## src/rtl/bev_vend_pkg.sv

```systemverilog
// Shared types and default configuration for the beverage vending machine.
package bev_vend_pkg;

  typedef enum logic [1:0] {
    S_IDLE     = 2'd0,
    S_CREDIT   = 2'd1,
    S_DISPENSE = 2'd2,
    S_REFUND   = 2'd3
  } vend_state_e;

  // Product i price lives in bits [4*i +: 4]: product 0 costs 1, product 3 costs 4.
  localparam logic [15:0] DEF_PRICES   = {4'd4, 4'd3, 4'd2, 4'd1};
  localparam int          DEF_DISP_CYC = 4;

endpackage

```

## src/rtl/bev_pulse_timer.sv

```systemverilog
// Loadable down-counter; done_o is high whenever the count has reached zero.
module bev_pulse_timer #(
  parameter int W = 4
) (
  input  logic         clk,
  input  logic         rst,
  input  logic         load_i,
  input  logic [W-1:0] load_val_i,
  input  logic         en_i,
  output logic         done_o
);

  logic [W-1:0] cnt_q, cnt_d;

  always_comb begin
    cnt_d = cnt_q;
    if (load_i)
      cnt_d = load_val_i;
    else if (en_i && (cnt_q != '0))
      cnt_d = cnt_q - 1'b1;
  end

  always_ff @(posedge clk) begin
    if (rst) cnt_q <= '0;
    else     cnt_q <= cnt_d;
  end

  assign done_o = (cnt_q == '0);

endmodule

```

## src/rtl/bev_vend_machine.sv

```systemverilog
// Coin-operated vending controller: credit accumulation, product dispense,
// refund on cancel or inactivity. All outputs come straight from registers.
module bev_vend_machine
  import bev_vend_pkg::*;
#(
  parameter int NUM_PROD    = 4,
  parameter int CREDIT_W    = 4,
  parameter logic [NUM_PROD*CREDIT_W-1:0] PRICES = DEF_PRICES,
  parameter int DISP_CYC    = DEF_DISP_CYC,
  parameter int TIMEOUT_CYC = 64,
  localparam int SEL_W      = $clog2(NUM_PROD)
) (
  input  logic                clk,
  input  logic                rst,
  input  logic                coin,
  input  logic [SEL_W-1:0]    user_in,
  input  logic                sel_valid,
  input  logic                cancel,
  output logic [NUM_PROD-1:0] dispense,
  output logic                coin_ret,
  output logic                coin_reject,
  output logic                sel_err,
  output logic [CREDIT_W-1:0] credit,
  output logic                busy
);

  localparam logic [CREDIT_W-1:0] MAX_CREDIT = '1;
  localparam int DW = $clog2(DISP_CYC + 1);
  localparam int TW = $clog2(TIMEOUT_CYC + 1);
  // Timers count down to zero, so a load of N-1 gives an N-cycle window.
  localparam logic [DW-1:0] DISP_LOAD = DW'(DISP_CYC - 1);
  localparam logic [TW-1:0] TO_LOAD   = TW'(TIMEOUT_CYC - 1);

  vend_state_e         state_q, state_d;
  logic [CREDIT_W-1:0] credit_q, credit_d;
  logic [NUM_PROD-1:0] disp_q, disp_d;
  logic                ret_q, ret_d;
  logic                rej_q, rej_d;
  logic                err_q, err_d;
  logic                busy_q, busy_d;
  logic                disp_load, disp_done;
  logic                to_load, to_done;
  logic                coin_acc, sel_ok;
  logic [CREDIT_W-1:0] price;
  logic [CREDIT_W-1:0] coin_add;

  function automatic logic [CREDIT_W-1:0] price_of(input logic [SEL_W-1:0] s);
    price_of = '0;
    for (int i = 0; i < NUM_PROD; i++)
      if (int'(s) == i) price_of = PRICES[i*CREDIT_W +: CREDIT_W];
  endfunction

  assign price    = price_of(user_in);
  assign coin_acc = coin && (credit_q != MAX_CREDIT);
  assign coin_add = CREDIT_W'(coin_acc);
  // Affordability is judged on the registered credit, before any same-cycle coin.
  assign sel_ok   = (int'(user_in) < NUM_PROD) && (credit_q >= price);

  always_comb begin
    state_d   = state_q;
    credit_d  = credit_q;
    disp_d    = '0;
    rej_d     = 1'b0;
    err_d     = 1'b0;
    disp_load = 1'b0;
    to_load   = 1'b0;
    unique case (state_q)
      S_IDLE: begin
        err_d = sel_valid;
        if (coin) begin
          credit_d = CREDIT_W'(1);
          state_d  = S_CREDIT;
          to_load  = 1'b1;
        end
      end
      S_CREDIT: begin
        to_load = coin || sel_valid || cancel;
        rej_d   = coin && !coin_acc;
        if (cancel) begin
          credit_d = credit_q + coin_add;
          state_d  = S_REFUND;
        end else if (sel_valid && sel_ok) begin
          credit_d  = credit_q - price + coin_add;
          disp_d    = NUM_PROD'(1) << user_in;
          disp_load = 1'b1;
          state_d   = S_DISPENSE;
        end else begin
          err_d    = sel_valid;
          credit_d = credit_q + coin_add;
          if (!coin && !sel_valid && to_done) state_d = S_REFUND;
        end
      end
      S_DISPENSE: begin
        rej_d = coin;
        err_d = sel_valid;
        if (disp_done) state_d = (credit_q != '0) ? S_REFUND : S_IDLE;
        else           disp_d  = disp_q;
      end
      S_REFUND: begin
        rej_d = coin;
        err_d = sel_valid;
        if (credit_q != '0) credit_d = credit_q - 1'b1;
        if (credit_q <= CREDIT_W'(1)) state_d = S_IDLE;
      end
      default: state_d = S_IDLE;
    endcase
    // A return pulse is shown alongside the coin it returns, so credit is never 0 then.
    ret_d  = (state_d == S_REFUND) && (credit_d != '0);
    busy_d = (state_d == S_DISPENSE) || (state_d == S_REFUND);
  end

  always_ff @(posedge clk) begin
    if (rst) begin
      state_q  <= S_IDLE;
      credit_q <= '0;
      disp_q   <= '0;
      ret_q    <= 1'b0;
      rej_q    <= 1'b0;
      err_q    <= 1'b0;
      busy_q   <= 1'b0;
    end else begin
      state_q  <= state_d;
      credit_q <= credit_d;
      disp_q   <= disp_d;
      ret_q    <= ret_d;
      rej_q    <= rej_d;
      err_q    <= err_d;
      busy_q   <= busy_d;
    end
  end

  bev_pulse_timer #(.W(DW)) u_disp_tmr (
    .clk        (clk),
    .rst        (rst),
    .load_i     (disp_load),
    .load_val_i (DISP_LOAD),
    .en_i       (state_q == S_DISPENSE),
    .done_o     (disp_done)
  );

  bev_pulse_timer #(.W(TW)) u_to_tmr (
    .clk        (clk),
    .rst        (rst),
    .load_i     (to_load),
    .load_val_i (TO_LOAD),
    .en_i       (state_q == S_CREDIT),
    .done_o     (to_done)
  );

  assign dispense    = disp_q;
  assign coin_ret    = ret_q;
  assign coin_reject = rej_q;
  assign sel_err     = err_q;
  assign credit      = credit_q;
  assign busy        = busy_q;

endmodule

```

## config.mk

```make
export PLATFORM = ihp-sg13g2
export DESIGN_NAME = bev_vend_machine
export DESIGN_NICKNAME = d
export VERILOG_FILES = /design/src/rtl/bev_vend_pkg.sv /design/src/rtl/bev_pulse_timer.sv /design/src/rtl/bev_vend_machine.sv
export SDC_FILE = /design/constraint.sdc
export NUM_CORES = 1
export LEC_CHECK = 0
export BUFFER_PORTS_ARGS = -buffer_cell sg13g2_buf_2
export CAP_MARGIN = 30
export CELL_PAD_IN_SITES_DETAIL_PLACEMENT = 2
export CELL_PAD_IN_SITES_GLOBAL_PLACEMENT = 2
export CORE_ASPECT_RATIO = 1.75
export CORE_MARGIN = 17
export CORE_UTILIZATION = 38
export CTS_BUF_LIST = sg13g2_buf_4 sg13g2_buf_8
export CTS_CLUSTER_DIAMETER = 100
export CTS_CLUSTER_SIZE = 6
export DETAILED_ROUTE_END_ITERATION = 10
export PLACE_DENSITY = 0.93
export SETUP_SLACK_MARGIN = 0.5
export SLEW_MARGIN = 20
export SYNTH_ARGS = -nofsm -noshare
export SYNTH_HDL_FRONTEND = slang
export SYNTH_HIERARCHICAL = 1
export SYNTH_SLANG_ARGS = --single-unit
```

## constraint.sdc

```tcl
create_clock -name clk -period 1.8 [get_ports clk]
set_clock_uncertainty 0.2 [all_clocks]
set_input_delay 0.09 -clock clk [delete_from_list [all_inputs] [get_ports clk]]
set_output_delay 0.09 -clock clk [all_outputs]
set_load 0.005 [all_outputs]
```

## ihp-sg13g2_excerpts/config.mk

```make
# Excerpt of ihp-sg13g2/config.mk
# A value set with ?= is a default, which the design's own settings replace.
export DONT_USE_CELLS += \
sg13g2_lgcp_1 \
sg13g2_sighold \
sg13g2_slgcp_1 \
sg13g2_dfrbp_2
export CORE_MARGIN ?= 17.5
export PLACE_DENSITY ?= 0.65
export MIN_ROUTING_LAYER    ?= Metal2
export MAX_ROUTING_LAYER    ?= Metal5
```

## ihp-sg13g2_excerpts/tech.lef

```lef
# Excerpt of ihp-sg13g2/lef/sg13g2_tech.lef
LAYER Metal2
  TYPE ROUTING ;
  DIRECTION VERTICAL ;
  PITCH 0.48 ;
  WIDTH 0.20 ;
END Metal2
LAYER Metal3
  TYPE ROUTING ;
  DIRECTION HORIZONTAL ;
  PITCH 0.42 ;
  WIDTH 0.20 ;
END Metal3
LAYER Metal4
  TYPE ROUTING ;
  DIRECTION VERTICAL ;
  PITCH 0.48 ;
  WIDTH 0.20 ;
END Metal4
LAYER Metal5
  TYPE ROUTING ;
  DIRECTION HORIZONTAL ;
  PITCH 0.42 ;
  WIDTH 0.20 ;
END Metal5
# Excerpt of ihp-sg13g2/lef/sg13g2_stdcell.lef
SITE CoreSite
  CLASS CORE ;
  SIZE 0.48 BY 3.78 ;
END CoreSite
```

## ihp-sg13g2_excerpts/setRC.tcl

```tcl
# Excerpt of ihp-sg13g2/setRC.tcl
# kohm/um and pF/um, for estimates until the routed wires are extracted.
set_layer_rc -layer Metal2 -resistance 2.53519E-03 -capacitance 1.69121E-04
set_layer_rc -layer Metal3 -resistance 1.54329E-03 -capacitance 1.82832E-04
set_layer_rc -layer Metal4 -resistance 6.31424E-04 -capacitance 1.66454E-04
set_layer_rc -layer Metal5 -resistance 6.84051E-04 -capacitance 8.57431E-05
set_wire_rc -signal -resistance 2.07259E-03 -capacitance 1.73072E-04
set_wire_rc -clock -resistance 2.48603E-03 -capacitance 1.44812E-04
```

## ihp-sg13g2_excerpts/cells.lib

```liberty
/* Excerpt of the cell library that the flow read, with its values unchanged. Cells: for some kinds
   of gate, the type with the most total area after synthesis of the first run. It also covers part
   of the worst setup path after layout of the first run. Some of that path's arcs have their delay
   table, with only the index points near the path's slews and loads. Where several tables fit an
   arc's edges, the slowest sets its delay; tables that set no delay on this path are left out.
   Further tables are examples, with their first few index points only. Everything else is left out.
   */
/* ihp-sg13g2/lib/sg13g2_stdcell_typ_1p20V_25C.lib */
library (sg13g2_stdcell_typ_1p20V_25C) {
  delay_model : table_lookup;
  capacitive_load_unit (1,pf);
  leakage_power_unit : "1pW";
  time_unit : "1ns";
  voltage_unit : "1V";
  input_threshold_pct_fall : 50;
  input_threshold_pct_rise : 50;
  nom_temperature : 25;
  nom_voltage : 1.2;
  output_threshold_pct_fall : 50;
  output_threshold_pct_rise : 50;
  slew_lower_threshold_pct_fall : 20;
  slew_lower_threshold_pct_rise : 20;
  slew_upper_threshold_pct_fall : 80;
  slew_upper_threshold_pct_rise : 80;
  operating_conditions (sg13g2_stdcell_typ_1p20V_25C) {
    process : 1;
    temperature : 25;
    voltage : 1.2;
  }
  lu_table_template (TIMING_DELAY_7x7ds1) {
    variable_1 : input_net_transition;
    variable_2 : total_output_net_capacitance;
  }
  power_lut_template (passive_POWER_7x1ds1) {
    variable_1 : input_transition_time;
  }
  cell (sg13g2_a21oi_1) {
    area : 9.072;
    cell_leakage_power : 114.477;
    pin (Y) {
      direction : "output";
      function : "!((A1*A2)+B1)";
    }
    pin (A1) {
      direction : "input";
      capacitance : 0.00301392;
    }
    pin (A2) {
      direction : "input";
      capacitance : 0.00304949;
    }
    pin (B1) {
      direction : "input";
      capacitance : 0.00287829;
    }
  }
  cell (sg13g2_a22oi_1) {
    area : 10.8486;
    pin (Y) {
      direction : "output";
      function : "!((A1*A2)+(B1*B2))";
      timing () {
        related_pin : "A2";
        timing_sense : negative_unate;
        timing_type : combinational;
        when : "(A1 * B1)";
        cell_fall (TIMING_DELAY_7x7ds1) {
          index_1 ("0.0186, 0.0966, 0.174");
          index_2 ("0.001, 0.0234");
          values ( \
            "0.0483823, 0.143352", \
            "0.0785711, 0.180684", \
            "0.0991092, 0.213344" \
          );
        }
      }
    }
    pin (A1) {
      direction : "input";
      capacitance : 0.00310361;
    }
    pin (A2) {
      direction : "input";
      capacitance : 0.00309569;
    }
    pin (B1) {
      direction : "input";
      capacitance : 0.00303787;
    }
    pin (B2) {
      direction : "input";
      capacitance : 0.00301539;
    }
  }
  cell (sg13g2_buf_2) {
    area : 9.072;
    pin (X) {
      direction : "output";
      function : "A";
      timing () {
        related_pin : "A";
        timing_sense : positive_unate;
        timing_type : combinational;
        cell_rise (TIMING_DELAY_7x7ds1) {
          index_1 ("0.0966, 0.174");
          index_2 ("0.001, 0.0468, 0.078");
          values ( \
            "0.0935084, 0.164723, 0.20844", \
            "0.117733, 0.190429, 0.234213" \
          );
        }
      }
    }
    pin (A) {
      direction : "input";
      capacitance : 0.00261926;
    }
  }
  cell (sg13g2_dfrbpq_1) {
    area : 48.9888;
    cell_leakage_power : 510.516;
    pin (Q) {
      direction : "output";
      function : "IQ";
    }
    pin (CLK) {
      direction : "input";
      capacitance : 0.00276968;
      internal_power () {
        rise_power (passive_POWER_7x1ds1) {
          index_1 ("0.0186, 0.0966, 0.174");
          values ( \
            "0.0110468, 0.0106605, 0.0106869" \
          );
        }
      }
    }
    pin (D) {
      direction : "input";
      capacitance : 0.00141962;
    }
    pin (RESET_B) {
      direction : "input";
      capacitance : 0.00508666;
    }
    ff (IQ,IQN) {
      clear : "RESET_B'";
      clocked_on : "CLK";
      next_state : "D";
    }
  }
  cell (sg13g2_dfrbpq_2) {
    area : 50.8032;
    pin (Q) {
      direction : "output";
      function : "IQ";
      timing () {
        related_pin : "CLK";
        timing_sense : non_unate;
        timing_type : rising_edge;
        cell_rise (TIMING_DELAY_7x7ds1) {
          index_1 ("0.0186, 0.0966");
          index_2 ("0.001, 0.0468");
          values ( \
            "0.167479, 0.239245", \
            "0.205028, 0.276785" \
          );
        }
      }
    }
    pin (CLK) {
      direction : "input";
      capacitance : 0.00277906;
    }
    pin (D) {
      direction : "input";
      capacitance : 0.00142328;
    }
    pin (RESET_B) {
      direction : "input";
      capacitance : 0.00513072;
    }
    ff (IQ,IQN) {
      clear : "RESET_B'";
      clocked_on : "CLK";
      next_state : "D";
    }
  }
  cell (sg13g2_nand2_1) {
    area : 7.2576;
    pin (Y) {
      direction : "output";
      function : "!(A*B)";
      timing () {
        related_pin : "A";
        timing_sense : negative_unate;
        timing_type : combinational;
        cell_rise (TIMING_DELAY_7x7ds1) {
          index_1 ("0.0966, 0.174");
          index_2 ("0.001, 0.0234");
          values ( \
            "0.0437056, 0.129513", \
            "0.0541793, 0.163308" \
          );
        }
      }
    }
    pin (A) {
      direction : "input";
      capacitance : 0.00288593;
    }
    pin (B) {
      direction : "input";
      capacitance : 0.00297812;
    }
  }
  cell (sg13g2_nand2b_1) {
    area : 9.072;
    pin (Y) {
      direction : "output";
      function : "!(!A_N*B)";
      timing () {
        related_pin : "A_N";
        timing_sense : positive_unate;
        timing_type : combinational;
        cell_fall (TIMING_DELAY_7x7ds1) {
          index_1 ("0.0966, 0.174");
          index_2 ("0.001, 0.0234, 0.039");
          values ( \
            "0.0948581, 0.191487, 0.25572", \
            "0.11484, 0.211766, 0.276001" \
          );
        }
      }
    }
    pin (A_N) {
      direction : "input";
      capacitance : 0.00224218;
    }
    pin (B) {
      direction : "input";
      capacitance : 0.00302537;
    }
  }
  cell (sg13g2_nor2_1) {
    area : 7.2576;
    cell_leakage_power : 82.9235;
    pin (Y) {
      direction : "output";
      function : "!(A+B)";
    }
    pin (A) {
      direction : "input";
      capacitance : 0.00304068;
    }
    pin (B) {
      direction : "input";
      capacitance : 0.00291906;
    }
  }
  cell (sg13g2_o21ai_1) {
    area : 9.072;
    cell_leakage_power : 126.64;
    pin (Y) {
      direction : "output";
      function : "!((A1+A2)*B1)";
      timing () {
        related_pin : "A1";
        timing_sense : negative_unate;
        timing_type : combinational;
        cell_rise (TIMING_DELAY_7x7ds1) {
          index_1 ("0.0186, 0.0966, 0.174");
          index_2 ("0.001, 0.0234");
          values ( \
            "0.0668415, 0.223627", \
            "0.0953483, 0.256032", \
            "0.113884, 0.283765" \
          );
        }
      }
    }
    pin (A1) {
      direction : "input";
      capacitance : 0.00337155;
    }
    pin (A2) {
      direction : "input";
      capacitance : 0.0033406;
    }
    pin (B1) {
      direction : "input";
      capacitance : 0.00320963;
    }
  }
}
```

Word-level counts from Yosys, hierarchy flattened --
Index checks and enable logic that the tools add are counted.
Storage, ports and cells: word-level logic and storage cells 92, register bits after elaboration 24
Cells by class: $add $sub $neg 6, equal/unequal tests 10, reductions and logical operators 28, shift-type cells 1, magnitude comparators 2, mux-type cells 34
Operators with widths (count):
- two-way mux 4 bit | 9
- two-way mux 2 bit | 10
- equality test 2 bit (second input constant) | 6
- two-way mux 6 bit | 2
- case mux 4 bit (3 select lines) | 1
- adder 4 x 1 -> 4 bit | 2
- logical AND 1 bit | 8
- case mux 2 bit (4 select lines) | 1
- case mux 4 bit (2 select lines) | 1
- nonzero test 4 bit | 2
- zero test 7 bit | 1
- two-way mux 1 bit | 7
- nonzero test 7 bit | 1
- subtractor 7 x 1 -> 7 bit (second input constant) | 1
- case mux 1 bit (2 select lines) | 3
- OR reduction 2 bit | 3
- equality test 2 x 1 -> 1 bit (second input constant) | 2
- greater-or-equal comparator 4 bit | 1
- less-or-equal comparator 4 x 1 -> 1 bit (second input constant) | 1
- zero test 2 bit | 2
- != test 4 bit (second input constant) | 1
- nonzero test 2 bit | 2
- << shifter 1 x 2 -> 4 bit (first input constant) | 1
- subtractor 4 x 1 -> 4 bit (second input constant) | 1
- 8 further kinds | 12

Logic depth before layout (Yosys ltp) --
Gate-level depths: netlist of the first run.
depth after elaboration 12, gate-level depth with buffers 9, depth with buffers taken out 8

By module --
The synthesis of the first run kept the hierarchy.
Modules (own cells, without submodules):
- bev_vend_machine | area each 1848.6 µm², seq. area each 636.9 µm², cells each 140, times used 1
- bev_pulse_timer at u_to_tmr | area each 767.5 µm², seq. area each 342.9 µm², cells each 50, times used 1
- bev_pulse_timer at u_disp_tmr | area each 306.6 µm², seq. area each 147.0 µm², cells each 19, times used 1

Worst setup path before layout of the first run --
No wires, ideal clock.
path kind register to register, start point reg state_q[0], end point reg u_to_tmr.cnt_q[3], arrival 1.122 ns, library setup time 0.138 ns, stages on the path, launching flop included 8, setup slack 0.340 ns, required time 1.462 ns, cell sequence dfrbpq_1 -> buf_1 -> nand2b_1 -> inv_1 -> nand2b_2 -> or4_1 -> or2_1 -> a221oi_1
Between the ends: cells in the longest elaborated chain, start to end 3, elaborated cells on any way between the ends 6, those cells by class eq/ne: 1; mux: 2; reduce/logical: 3
Ends and longest elaborated chain:
- from (decl) | RTL line bev_vend_machine.sv:34 | vend_state_e state_q, state_d;
- from (signal assigned) | RTL line bev_vend_machine.sv:122 | state_q <= state_d;
- equality test 2 x 1 -> 1 bit or zero test 2 bit (tied branches) | RTL line bev_vend_machine.sv:67, bev_vend_machine.sv:146
- case mux 1 bit (2 select lines) or logical AND 1 bit (tied branches) | RTL line bev_vend_machine.sv:67, bev_pulse_timer.sv:19
- two-way mux 6 bit or nonzero test 2 bit (tied branches)
- to (signal assigned) | RTL line bev_pulse_timer.sv:25 | else cnt_q <= cnt_d;
- to (decl) | RTL line bev_pulse_timer.sv:13 | logic [W-1:0] cnt_q, cnt_d;
Parallel ways exist; a longest one is shown, timed or not. A chain may end at the register's enable or synchronous reset.

Worst setup path after layout of the first run --
start point reg credit_q[0], in the netlist credit[0], end point reg ret_q, in the netlist coin_ret
Between the ends: cells in the longest elaborated chain, start to end 8, elaborated cells on any way between the ends 24, those cells by class add/sub: 4; order compare: 2; eq/ne: 2; mux: 11; reduce/logical: 5
Ends and longest elaborated chain:
- from (decl) | RTL line bev_vend_machine.sv:35 | logic [CREDIT_W-1:0] credit_q, credit_d;
- from (signal assigned) | RTL line bev_vend_machine.sv:123 | credit_q <= credit_d;
- parallel branches: the longest is 7 deep, another holds subtractor 4 bit
- logical AND 1 bit * | RTL line bev_vend_machine.sv:108 | ret_d = (state_d == S_REFUND) && (credit_d != '0);
- to (signal assigned) | RTL line bev_vend_machine.sv:125 | ret_q <= ret_d;
- to (decl) | RTL line bev_vend_machine.sv:37 | logic ret_q, ret_d;
Mark *: on every way between the ends.

Cells and area after synthesis of the first run, for the excerpt's cell types --
Cells by type:
- dfrbpq_1 | count 23, total area 1126.7 µm²
- a21oi_1 | count 23, total area 208.7 µm²
- o21ai_1 | count 17, total area 154.2 µm²
- nor2_1 | count 19, total area 137.9 µm²
- nand2_1 | count 11, total area 79.8 µm²
- a22oi_1 | count 7, total area 75.9 µm²
- nand2b_1 | count 6, total area 54.4 µm²
- other types (27) | count 103, total area 1085.0 µm²
- all cells | count 209, total area 2922.7 µm²

Cell delays on the worst setup path of the routed design of the first run --
Loads are pin plus wire capacitance. Wire resistance can move a delay away from a plain table lookup.
Launch: path kind register to register, clock arrival at the launching flip-flop 0.1955 ns
Arc by arc:
- dfrbpq_2 | arc CLK->Q, transitions rise->rise, input wire delay 0.0000 ns, slew at the input 0.0460 ns, fanout 4, load capacitance 0.0220 pF, cell delay 0.2134 ns, arrival at the output 0.4089 ns
- nand2b_2 | arc B->Y, transitions rise->fall, input wire delay 0.0004 ns, slew at the input 0.0567 ns, fanout 2, load capacitance 0.0190 pF, cell delay 0.0813 ns, arrival at the output 0.4906 ns
- o21ai_1 | arc A1->Y, transitions fall->rise, input wire delay 0.0005 ns, slew at the input 0.0719 ns, fanout 2, load capacitance 0.0090 pF, cell delay 0.1432 ns, arrival at the output 0.6343 ns
- buf_2 | arc A->X, transitions rise->rise, input wire delay 0.0001 ns, slew at the input 0.1223 ns, fanout 4, load capacitance 0.0153 pF, cell delay 0.1239 ns, arrival at the output 0.7583 ns
- buf_1 | arc A->X, transitions rise->rise, input wire delay 0.0002 ns, slew at the input 0.0449 ns, fanout 1, load capacitance 0.0050 pF, cell delay 0.0727 ns, arrival at the output 0.8312 ns
- buf_1 | arc A->X, transitions rise->rise, input wire delay 0.0000 ns, slew at the input 0.0306 ns, fanout 1, load capacitance 0.0056 pF, cell delay 0.0682 ns, arrival at the output 0.8995 ns
- nand3_1 | arc C->Y, transitions rise->fall, input wire delay 0.0001 ns, slew at the input 0.0322 ns, fanout 1, load capacitance 0.0099 pF, cell delay 0.1157 ns, arrival at the output 1.0152 ns
- nand2_1 | arc A->Y, transitions fall->rise, input wire delay 0.0002 ns, slew at the input 0.1073 ns, fanout 1, load capacitance 0.0108 pF, cell delay 0.0841 ns, arrival at the output 1.0995 ns
- a22oi_1 | arc A2->Y, transitions rise->fall, input wire delay 0.0002 ns, slew at the input 0.0674 ns, fanout 2, load capacitance 0.0120 pF, cell delay 0.1162 ns, arrival at the output 1.2159 ns
- nand2b_1 | arc A_N->Y, transitions fall->fall, input wire delay 0.0002 ns, slew at the input 0.1064 ns, fanout 1, load capacitance 0.0135 pF, cell delay 0.1511 ns, arrival at the output 1.3672 ns
- a21oi_1 | arc B1->Y, transitions fall->rise, input wire delay 0.0003 ns, slew at the input 0.0937 ns, fanout 1, load capacitance 0.0031 pF, cell delay 0.0834 ns, arrival at the output 1.4509 ns
At the end point: arrival 1.4509 ns, required time 1.6698 ns, setup slack 0.2189 ns

==> reports/metrics.cfg, run 1 <==
[logic_synthesis]
syn_inst=209
ys_warn_count=5
yosys_register_bits=23
yosysSeqAreaShare_pct=38.6
syn_area_per_cell_um2=14.0
synth_ff_type=dfrbpq_1
synth.cell_area_um2=2920
synthDistinctLibCells=34

[hold_path]
min_from=rst
hp-class=in -> reg
worstHoldEndpoint=u_to_tmr/cnt_q[1]
hold_depth=2

[sta]
relSlewSlack_pct=91.4
finalSetupTns_ns=0
setup_viol=0
worst_slew_pin_slew_ns=0.215
hold_violations=6
drv_slew=0
drv_fanout=0
timing.fmax_mhz=632
min_period_ns=1.58
finalCritPeriodShare_pct=87.8
holdWs_ns=-0.129
grt_setup_unrepaired=yes

[clock_tree]
clockBufferDepth=2
cts_max_level=2
cts_buffers=5
clock_latency_ns=0.20
cts_tree=built
root_buffer=buf_4
clk_pin_slew_ns=0.06
cts-hold-fix-buffers=5
cts.sinks=23

[floorplanning]
io_pins=19
dieWidth_um=100
dieArea_um2=15000
coreArea_um2=7460
initial_core_util_pct=39.2
fp-row-count=30
die_h_um=150
num_tap_cells=0

[global_route]
grt_use_total_pct=9.21
antenna_found_initial=0
grt_max_degree=9
globalRouteOverflowTotal=0
grt_pass1_vias=1875
grt_pass1_wl_um=14200

[job]
maxCapViolCount=0

[pwr]
p_total_mw=1.29
p_per_area_nw_per_um2=326
max-vdd-ir-drop_uv=4240
leakage_nw=230

[run_status]
violations=negative hold slack
status=finished with violations

[route]
dr_wl_metal3_um=3210
postRouteWirelength_um=10400
wl_metal4_um=1090
route.detailed.wl_per_inst_um=32.8
vias_per_cell=6.45
drcViolationCount=0
vias=2045
wl_metal2_um=6100
drtIter0Drc=226
first_pass_iters=4
antenna_left=0

[placement]
hpwl_um=5650
gp_congestion=0.468
numPortBuffers=18
dpl_cell_area_um2=3300

[finish]
layout.nets=323
antenna_cells=0
drive_gt1_share_pct=25.2
area_growth_syn_to_layout_pct=35.3
final_util_pct=53.0
final_area_um2=3960

[critical_path]
critPathKind=reg -> reg
required_ns=1.67
reg2reg_from=credit[0]
rrSetupSlack_ns=0.22
arrival_ns=1.45
reg2reg_depth=10
crit_path_start_kind=flip-flop
crit_path_max_fanout=4
cp-end-kind=flip-flop
reg2reg_to=coin_ret

layer usage:
metal	vias to the layer above	track usage, %	part of all wire, %
Metal2	999	28.7	59
Metal1	940	-	-
Metal3	106	9.35	31
Metal4	0	1.09	11
Metal5	-	0	0
layout by cell type, fill, tap and decap left out, drive strengths merged, types with 2 or more instances in the layout:
cell and count:
xor2 2, and4 2, nor4 2, nand3 7, a221oi 10, nor2 19
a22oi 7, a21oi 23, dfrbpq 23, nor3 13, buf 82, tiehi 31
and2 2, tielo 2, or3 4, dlygate4sd3 5, or4 2, o21ai 17
nor2b 12, nand2 11, inv 20, or2 5, nand2b 8, a21o 2
nand4 4
power by group:
part / switching (mW) / internal [mW]
combinational: 0.173 / 0.124
clock: 0.134 / 0.108
sequential: 0.0237 / 0.726
worst max-delay path, cell delays in order (launching register included):
cell      delay, ns
dfrbpq_2       0.21
nand2b_2       0.08
o21ai_1        0.14
buf_2          0.12
buf_1          0.07
buf_1          0.07
nand3_1        0.12
nand2_1        0.08
a22oi_1        0.12
nand2b_1       0.15
a21oi_1        0.08
layout make-up:
class | count | area [um2]
clock buffers | 5 | 72.6
clock inverters | 3 | 16.3
fillers | 515 | 3500
inverters | 17 | 103
multi-input cells | 154 | 1610
flip-flops and latches | 23 | 1140
tie cells | 33 | 240
repair buffers | 82 | 777
sequential cells by signal, summed over array words and instances (netlist names):
signal,count
credit,4
u_to_tmr/cnt_q,7
u_disp_tmr/cnt_q,3
coin_ret,1
coin_reject,1
busy,1
state_q,1
dispense,4
sel_err,1
synthesized netlist by cell type, types with 2 or more instances:
master / instances / area, um2
a21oi_1: 23 / 209
dfrbpq_1: 23 / 1130
nor2_1: 19 / 138
inv_1: 17 / 92.5
o21ai_1: 17 / 154
nor2b_1: 12 / 109
nand2_1: 11 / 79.8
a221oi_1: 10 / 145
nor3_1: 10 / 90.7
a22oi_1: 7 / 75.9
nand3_1: 7 / 63.5
nand2b_1: 6 / 54.4
buf_1: 5 / 36.3
buf_4: 4 / 58.1
nand4_1: 4 / 43.5
or2_1: 4 / 36.3
nor3_2: 3 / 49.0
or3_1: 3 / 38.1
tiehi: 3 / 21.8
a21o_1: 2 / 25.4
and2_1: 2 / 18.1
buf_8: 2 / 47.2
nand2b_2: 2 / 29.0
or4_1: 2 / 29.0
xor2_1: 2 / 29.0
per-stage QoR:
step	std cells	worst slack, ns	hold slack, ns
2_1_floorplan	238	0.435	-0.0573
3_3_place_gp	262	0.296	0.0762
3_5_place_dp	262	0.180	0.0776
4_1_cts	298	0.338	-0.130
5_1_grt	317	0.146	-0.141
6_report	317	0.219	-0.129
worst max-delay path by stage:
stage                          start  slack, ns             endpoint  cells past startpoint
after CTS                  credit[0]       0.34            credit[0]                      7
final                      credit[0]       0.22             coin_ret                     10
after detailed placement   credit[0]       0.18  u_disp_tmr/cnt_q[0]                      8
after floorplan           state_q[0]       0.44    u_to_tmr/cnt_q[3]                      7
after global placement     credit[0]       0.30            credit[0]                      7
after global routing       credit[0]       0.15             coin_ret                      9
logic make-up after synthesis:
group	count (synthesis)	synth area share, %
other	4	0.993
AOI/OAI and AO/OA	59	20.8
buffers and inverters	28	8.01
and+or+nand+nor	92	30.1
xor gates and xnor gates	3	1.49
DFF	23	38.6
repair_timing:
item / in CTS / in global routing
hold endpoints to repair: 10 / 6
setup buffers: 23 / 19
resized for setup: 16 / 22
pin swaps: 16 / 19
setup endpoints to repair: 19 / 21
Power figures use the tool's default switching activity.
==> inputs of run 2 (changes only) <==
- REMOVE_ABC_BUFFERS: unset -> 1
==> run 2 against run 1 <==
Net effect: the flow now finishes without violations; worst setup slack improved by 0.044 ns; register-to-register slack improved by 0.04 ns; maximum frequency increased by 2.8%; critical endpoint is now dispense[3]; largest cell class unchanged; largest power group unchanged.
==> reports/metrics.cfg, run 2 (same netlist as run 1, synthesis figures left out) <==
[floorplanning]
fp-row-count=30
die_h_um=150
initial_core_util_pct=39.2
coreArea_um2=7460
dieWidth_um=100
num_tap_cells=0
io_pins=19
dieArea_um2=15000

[critical_path]
critPathKind=reg -> reg
reg2reg_depth=9
crit_path_max_fanout=6
reg2reg_to=dispense[3]
required_ns=1.66
reg2reg_from=credit[0]
arrival_ns=1.40
crit_path_start_kind=flip-flop
rrSetupSlack_ns=0.26
cp-end-kind=flip-flop

[hold_path]
min_from=coin
worstHoldEndpoint=coin_reject
hp-class=in -> reg
hold_depth=3

[sta]
setup_viol=0
drv_slew=0
timing.fmax_mhz=650
drv_fanout=0
grt_setup_unrepaired=yes
worst_slew_pin_slew_ns=0.217
min_period_ns=1.54
hold_violations=0
relSlewSlack_pct=91.3
finalSetupTns_ns=0
finalCritPeriodShare_pct=85.4

[finish]
area_growth_syn_to_layout_pct=34.1
largest_reg_flops=7
drive_gt1_share_pct=27.1
largest_register=u_to_tmr/cnt_q
multi_input_comb_area_um2=1610
final_cell_mix=34 x buf_2, 32 x buf_1, 31 x tiehi, 19 x a21oi_1, 17 x o21ai_1
mostFrequentLayoutCell=buf_2
n_fill_cell=510
layout.nets=318
antenna_cells=0
final_util_pct=52.6
regArea_um2=1140

[route]
postRouteWirelength_um=9620
vias_per_cell=6.26
drcViolationCount=0
antenna_left=0
drtIter0Drc=195
first_pass_iters=4
wl_metal4_um=979
wl_metal2_um=5620
dr_wl_metal3_um=3020
route.detailed.wl_per_inst_um=31.0
vias=1942

[pwr]
combinationalPowerShare_pct=23.3
switchingPower_mw=0.322
p_int_mw=0.960
p_sw_share_pct=25.1
p_per_area_nw_per_um2=327
power_frac_seq_pct=58.7
p_clk_share_pct=18.0
max-vdd-ir-drop_uv=2280
leakage_nw=232

[global_route]
antenna_found_initial=0
grt_use_total_pct=8.59
grt_max_degree=9
globalRouteOverflowTotal=0
grt_pass1_wl_um=13700
grt_pass1_vias=1903

[run_status]
status=complete, no violations

[clock_tree]
clockBufferDepth=2
cts.sinks=23
clk_pin_slew_ns=0.05
cts_tree=built
cts_buffers=5
cts_max_level=2
clock_latency_ns=0.20
root_buffer=buf_4

[placement]
gp_congestion=0.447
numPortBuffers=18
hpwl_um=5880

[job]
maxCapViolCount=0

[run 2: layout make-up]
class | instances | share of cell area [%]
multi-input cells | 154 | 41.1
flip-flops and latches | 23 | 29.2
repair buffers | 77 | 19.0
tie cells | 33 | 6.11
inverters | 17 | 2.64
clock buffers | 5 | 1.85
clock inverters | 1 | 0.139
[run 2: worst max-delay path by stage]
stage          startpoint             endpoint  slack (ns)  cells after the start
5_1_grt         credit[0]             coin_ret        0.18                     10
4_1_cts         credit[0]             coin_ret        0.37                      9
2_1_floorplan   credit[0]             coin_ret        0.19                      6
3_5_place_dp   user_in[0]  u_disp_tmr/cnt_q[0]        0.15                      8
3_3_place_gp    credit[0]             coin_ret        0.22                      8
6_report        credit[0]          dispense[3]        0.26                      9
[run 2: per-stage QoR]
stage          cell area, um2  setup slack (ns)  power [mW]  hold slack [ns]  cells
2_1_floorplan            2990             0.185       0.876          -0.0573    227
3_3_place_gp             3310             0.224       0.950           0.0758    266
3_5_place_dp             3310             0.145       0.959           0.0788    266
4_1_cts                  3690             0.374        1.22           0.0156    294
5_1_grt                  3920             0.182        1.34           0.0419    310
6_report                 3920             0.263        1.28           0.0289    310
[run 2: timing repair]
| item | 4_1_cts | 5_1_grt |
|---|---|---|
| resized for setup | 29 | 24 |
| endpoints found under the hold margin | 10 | 0 |
| pin swaps | 13 | 22 |
| hold buffers | 4 | 0 |
| setup buffers | 18 | 16 |
| endpoints found under the setup margin | 20 | 21 |
| cloned | 0 | 0 |
[run 2: layer usage]
layer	global-route usage (%)	share of wire [%]	vias to the layer above
Metal5	0	0	-
Metal4	0.804	10	0
Metal3	9.20	31	97
Metal2	26.4	58	920
Metal1	-	-	925
[run 2: power groups by stage]
stage                     clock [mW]  combinational [mW]  sequential, mW
after floorplan                    0               0.120           0.755
after global placement             0               0.197           0.753
after detailed placement           0               0.205           0.754
after CTS                      0.227               0.242           0.747
after global routing           0.257               0.326           0.753
final                          0.231               0.298           0.752
[run 2: critical path: stages (launching register included)]
cell      delay, ns
dfrbpq_2       0.21
nand2b_1       0.10
o21ai_1        0.14
buf_1          0.11
nand3_1        0.09
buf_2          0.12
nor2_1         0.09
buf_2          0.14
nand3_1        0.11
a21oi_1        0.10
